**src/rtl/simd_status_ctrl.sv**
```systemverilog
// Per-channel instruction status controller: PS request edge -> decoder handshake -> sticky done/timeout flags + irq.
// Latency: request edge seen at edge N gives ins_valid/busy from N; done/timeout flags and irq from the completing edge.
// Backpressure: ins_valid holds until ins_ready; requests arriving while a channel is in ISSUE/BUSY are dropped.
module simd_status_ctrl #(
  parameter int NUM_CH    = 4,
  parameter int TIMEOUT_W = 16
) (
  input  logic                 clk,
  input  logic                 rstn,
  input  logic [TIMEOUT_W-1:0] timeout_cycles,
  input  logic [NUM_CH-1:0]    in_data_valid,
  output logic [NUM_CH-1:0]    out_data_valid,
  output logic [NUM_CH-1:0]    out_err,
  output logic [NUM_CH-1:0]    busy,
  output logic [NUM_CH-1:0]    ins_valid,
  input  logic [NUM_CH-1:0]    ins_ready,
  input  logic [NUM_CH-1:0]    ins_done,
  output logic                 irq
);

  typedef enum logic [2:0] {
    ST_IDLE  = 3'd0,
    ST_ISSUE = 3'd1,
    ST_BUSY  = 3'd2,
    ST_DONE  = 3'd3,
    ST_ERR   = 3'd4
  } state_t;

  localparam logic [TIMEOUT_W-1:0] CNT_MAX = '1;

  state_t               state     [NUM_CH];
  state_t               state_nxt [NUM_CH];
  logic [TIMEOUT_W-1:0] cnt       [NUM_CH];
  logic [TIMEOUT_W-1:0] cnt_nxt   [NUM_CH];
  logic [NUM_CH-1:0]    prev;
  logic [NUM_CH-1:0]    rise;
  logic                 armed;
  logic                 irq_nxt;

  // armed is low only for the first edge after reset, so a level already
  // high while in reset is absorbed into prev instead of looking like an edge.
  assign rise = in_data_valid & ~prev & {NUM_CH{armed}};

  // Next-state, watchdog counter and irq condition for every channel.
  always_comb begin
    irq_nxt = 1'b0;
    for (int i = 0; i < NUM_CH; i++) begin
      state_nxt[i] = state[i];
      cnt_nxt[i]   = cnt[i];
      case (state[i])
        ST_IDLE, ST_DONE, ST_ERR: begin
          if (rise[i]) state_nxt[i] = ST_ISSUE;
        end
        ST_ISSUE: begin
          if (ins_ready[i]) begin
            if (ins_done[i]) begin
              state_nxt[i] = ST_DONE;
            end else begin
              state_nxt[i] = ST_BUSY;
              cnt_nxt[i]   = '0;
            end
          end
        end
        ST_BUSY: begin
          if (ins_done[i]) begin
            state_nxt[i] = ST_DONE;
          end else if ((timeout_cycles != '0) &&
                       (cnt[i] == timeout_cycles - TIMEOUT_W'(1))) begin
            state_nxt[i] = ST_ERR;
          end else if (cnt[i] != CNT_MAX) begin
            cnt_nxt[i] = cnt[i] + TIMEOUT_W'(1);
          end
        end
        default: state_nxt[i] = ST_IDLE;
      endcase
      if (((state_nxt[i] == ST_DONE) || (state_nxt[i] == ST_ERR)) &&
          !((state[i] == ST_DONE) || (state[i] == ST_ERR))) begin
        irq_nxt = 1'b1;
      end
    end
  end

  // State, counters, edge-detect history and the irq pulse register.
  always_ff @(posedge clk or negedge rstn) begin
    if (!rstn) begin
      for (int i = 0; i < NUM_CH; i++) begin
        state[i] <= ST_IDLE;
        cnt[i]   <= '0;
      end
      prev  <= '0;
      armed <= 1'b0;
      irq   <= 1'b0;
    end else begin
      for (int i = 0; i < NUM_CH; i++) begin
        state[i] <= state_nxt[i];
        cnt[i]   <= cnt_nxt[i];
      end
      prev  <= in_data_valid;
      armed <= 1'b1;
      irq   <= irq_nxt;
    end
  end

  // Status outputs are pure decodes of the state flops.
  always_comb begin
    out_data_valid = '0;
    out_err        = '0;
    busy           = '0;
    ins_valid      = '0;
    for (int i = 0; i < NUM_CH; i++) begin
      out_data_valid[i] = (state[i] == ST_DONE);
      out_err[i]        = (state[i] == ST_ERR);
      ins_valid[i]      = (state[i] == ST_ISSUE);
      busy[i]           = (state[i] == ST_ISSUE) || (state[i] == ST_BUSY);
    end
  end

endmodule

```
**config.mk**
```make
export PLATFORM = ihp-sg13g2
export DESIGN_NAME = simd_status_ctrl
export DESIGN_NICKNAME = d
export VERILOG_FILES = /design/src/rtl/simd_status_ctrl.sv
export SDC_FILE = /design/constraint.sdc
export NUM_CORES = 1
export LEC_CHECK = 0
export BUFFER_PORTS_ARGS = -buffer_cell sg13g2_buf_2
export CORE_ASPECT_RATIO = 0.8
export CORE_UTILIZATION = 57
export DETAILED_ROUTE_END_ITERATION = 12
export PLACE_DENSITY = 0.79
export SYNTH_ARGS = -nofsm -noshare
export SYNTH_HDL_FRONTEND = slang
export SYNTH_SLANG_ARGS = --single-unit
```
**constraint.sdc**
```tcl
create_clock -name clk -period 1.7 [get_ports clk]
set_input_delay 0.085 -clock clk [delete_from_list [all_inputs] [get_ports clk]]
set_output_delay 0.085 -clock clk [all_outputs]
set_load 0.02 [all_outputs]
```
==> results.yml <==
clocking:
  numCtsBuffers: 17
  clockBufferDepth: 2
  cts_sinks: 82
  clk_pin_slew_ns: 0.03
  root_buffer: "buf_8"
  clk_latency_ns: 0.32
  h-tree-depth: 4
  cts_tree: "built"
global_routing:
  grt_pass1_wl_mm: 42.8
  antenna_found_initial: 0
  grtUsageTotal: 0.108
  grt_max_degree: 17
  grt_pass1_vias: 6836
  grt-ovfl-total: 0
floorplanning:
  core_um2: 21300
  dieArea_um2: 33800
  die_h_um: 168
  start_util: 0.591
  die_w_um: 201
  num_tap_cells: 0
  io_pins: 47
  rows: 34
final_layout:
  antenna_cells: 0
  drive_above_1_share: 0.133
  final_area_um2: 14300
  final_util: 0.671
  syn_to_final_growth_pct: 13.5
  nets: 1108
  final_cell_mix: "buf_1, nand2_1, o21ai_1"
  stdcell_count: 1090
  final_common_cell: "buf_1"
worst_setup_path:
  crit_arrival_ns: 1.81
  cp.required_ns: 1.90
  end_kind: "flip-flop"
  critPathMaxFanout: 6
  critPathLaunchType: "input port"
  crit_family: "simple AND/OR/NAND/NOR gates"
  crit_top_cell: "and3_1"
  crit_type: "in -> reg"
  crit_slowest_cell: "nor4_2"
  worstPathCellList: "buf_2 -> nor4_2 -> buf_1 -> and3_1 -> or3_1 -> nand4_1 -> nand4_1 -> buf_2 -> and3_1 -> buf_1 -> buf_4 -> and3_1 -> o21ai_1"
  critPathBufInv: 5
  slowest_delay_ns: 0.26
synth:
  seq_area_frac_synth: 0.319
  ys_seq_elements: 82
  syn-num-nets: 960
  yosysUniqueCellTypes: 41
  netlist_instances: 930
  syn_avg_cell_area_um2: 13.5
  synth.cell_area_um2: 12600
  synth_warnings: 1
  ys.flop_type: "dfrbpq_1"
flow_run:
  drv_cap: 0
drt:
  drc_errors: 0
  routed_wl_mm: 27.2
  vias: 7129
  dr.pass1.iters: 5
  drtAntennaViolNets: 0
  drtIter0Drc: 459
  wl_per_cell_um: 24.9
  routed_via_density: 6.54
placed_design:
  portBuffers: 46
  place_hpwl_mm: 21.0
  dp_slack_ns: -0.119
  gp_congestion: 0.505
  postPlaceCellArea_um2: 13100
  dp.cells: 1031
timing:
  hold_violations: 0
  hold_slack_ns: 0.0275
  fanout_violations: 1
  setup_ws_ns: 0.0845
  post-route-min-period_ns: 1.62
  setup_viol: 0
  period_share: 0.950
  tightest_slew_ns: 0.349
  slew_headroom: 0.861
  rsz0062_at_grt: "true"
  slew_violations: 0
  skew_ns: 0.0414
  max_freq_ghz: 0.619
min_path:
  min_path_type: "in -> async"
power:
  vdd_drop_max_uv: 18400
  p_leak_nw: 523
  powerDensity_nw_per_um2: 541
status:
  violations: "max-fanout violations"
  outcome: "finished with violations"
worst reg2reg max path: stages (launching register included):
cell and delay (ns):
dfrbpq_2 0.22, and2_2 0.14, nand3_1 0.14, nor4_2 0.19, and2_2 0.16, nand4_1 0.16
and3_1 0.14, buf_1 0.08, buf_4 0.08, and3_1 0.09, o21ai_1 0.08
worst paths after layout:
| kind | startpoint | endpoint | slack, ns | cells after the start |
|---|---|---|---|---|
| worst max-delay path | timeout_cycles[2] | cnt[61] | 0.08 | 13 |
| worst min-delay path | rstn | cnt[2] | 0.03 | 1 |
| worst max register to register | cnt[48] | cnt[61] | 0.10 | 10 |
| worst min register to register | state[2] | state[1] | 0.30 | 1 |
| max in group asynchronous | rstn | cnt[8] | 1.17 | 3 |
| min in group clk | ins_ready[1] | state[7] | 0.04 | 3 |
flip-flops by register name (all words and copies together) (netlist names):
name and flops:
armed 1, irq 1, cnt 64, prev 4
state 12
timing repair:
item | CTS | global route
pin swaps | 2 | 25
setup buffers | 1 | 20
hold buffers | 5 | 2
resized for setup | 2 | 27
endpoints found under the hold margin | 5 | 2
setup endpoints to repair | 1 | 62
area by class of cell:
type / count / area [um2]
Multi-Input combinational cell: 710 / 7270
Fill cell: 1066 / 7000
Sequential cell: 82 / 4040
Timing Repair Buffer: 224 / 1910
Clock buffer: 17 / 749
Inverter: 42 / 232
Clock inverter: 14 / 76.2
Tie cell: 1 / 7.26
synthesized netlist by cell type, drive strengths merged, types with 12 or more instances:
| cell type | instances | area share |
|---|---|---|
| dfrbpq | 82 | 0.32 |
| a22oi | 17 | 0.015 |
| nor2b | 40 | 0.029 |
| or2 | 19 | 0.014 |
| nor2 | 51 | 0.030 |
| nor4 | 17 | 0.021 |
| nand3b | 14 | 0.014 |
| xor2 | 18 | 0.021 |
| nand4 | 30 | 0.026 |
| or4 | 12 | 0.014 |
| mux2 | 12 | 0.017 |
| nand2 | 96 | 0.056 |
| xnor2 | 32 | 0.037 |
| buf | 95 | 0.087 |
| and2 | 33 | 0.024 |
| inv | 42 | 0.018 |
| nand2b | 31 | 0.022 |
| o21ai | 88 | 0.063 |
| and3 | 19 | 0.019 |
| nor3 | 39 | 0.029 |
| a21oi | 50 | 0.037 |
| nand3 | 31 | 0.022 |
| a21o | 35 | 0.035 |
layer usage:
| metal | vias up | global-route usage | wire length (um) |
|---|---|---|---|
| Metal5 | - | 0 | 98 |
| Metal1 | 3563 | - | - |
| Metal3 | 270 | 0.181 | 12600 |
| Metal2 | 3288 | 0.257 | 13200 |
| Metal4 | 8 | 0.000649 | 1320 |
report_power, final:
group          internal (mW)  switching, mW  total (mW)
logic                  0.946           1.26        2.20
registers               3.12          0.295        3.42
clock network           1.44          0.671        2.11
cell families (layout without fill, tap and decap cells):
| kind of cell | after synthesis | in the layout | share of synthesized area |
|---|---|---|---|
| buffers and inverters | 137 | 297 | 0.106 |
| DFF | 82 | 82 | 0.319 |
| muxes | 12 | 12 | 0.0174 |
| other | 1 | 1 | 0.000577 |
| AOI/OAI and AO/OA | 201 | 201 | 0.163 |
| xor gates and xnor gates | 50 | 50 | 0.0577 |
| and+or+nand+nor | 447 | 447 | 0.337 |
metrics by stage:
step	total power [mW]	TNS, ns
2_1_floorplan	4.92	0
3_3_place_gp	5.44	-3.01
3_5_place_dp	5.50	-4.10
4_1_cts	7.64	0
5_1_grt	8.12	-0.243
6_report	7.73	0
Power figures use the tool's default switching activity.
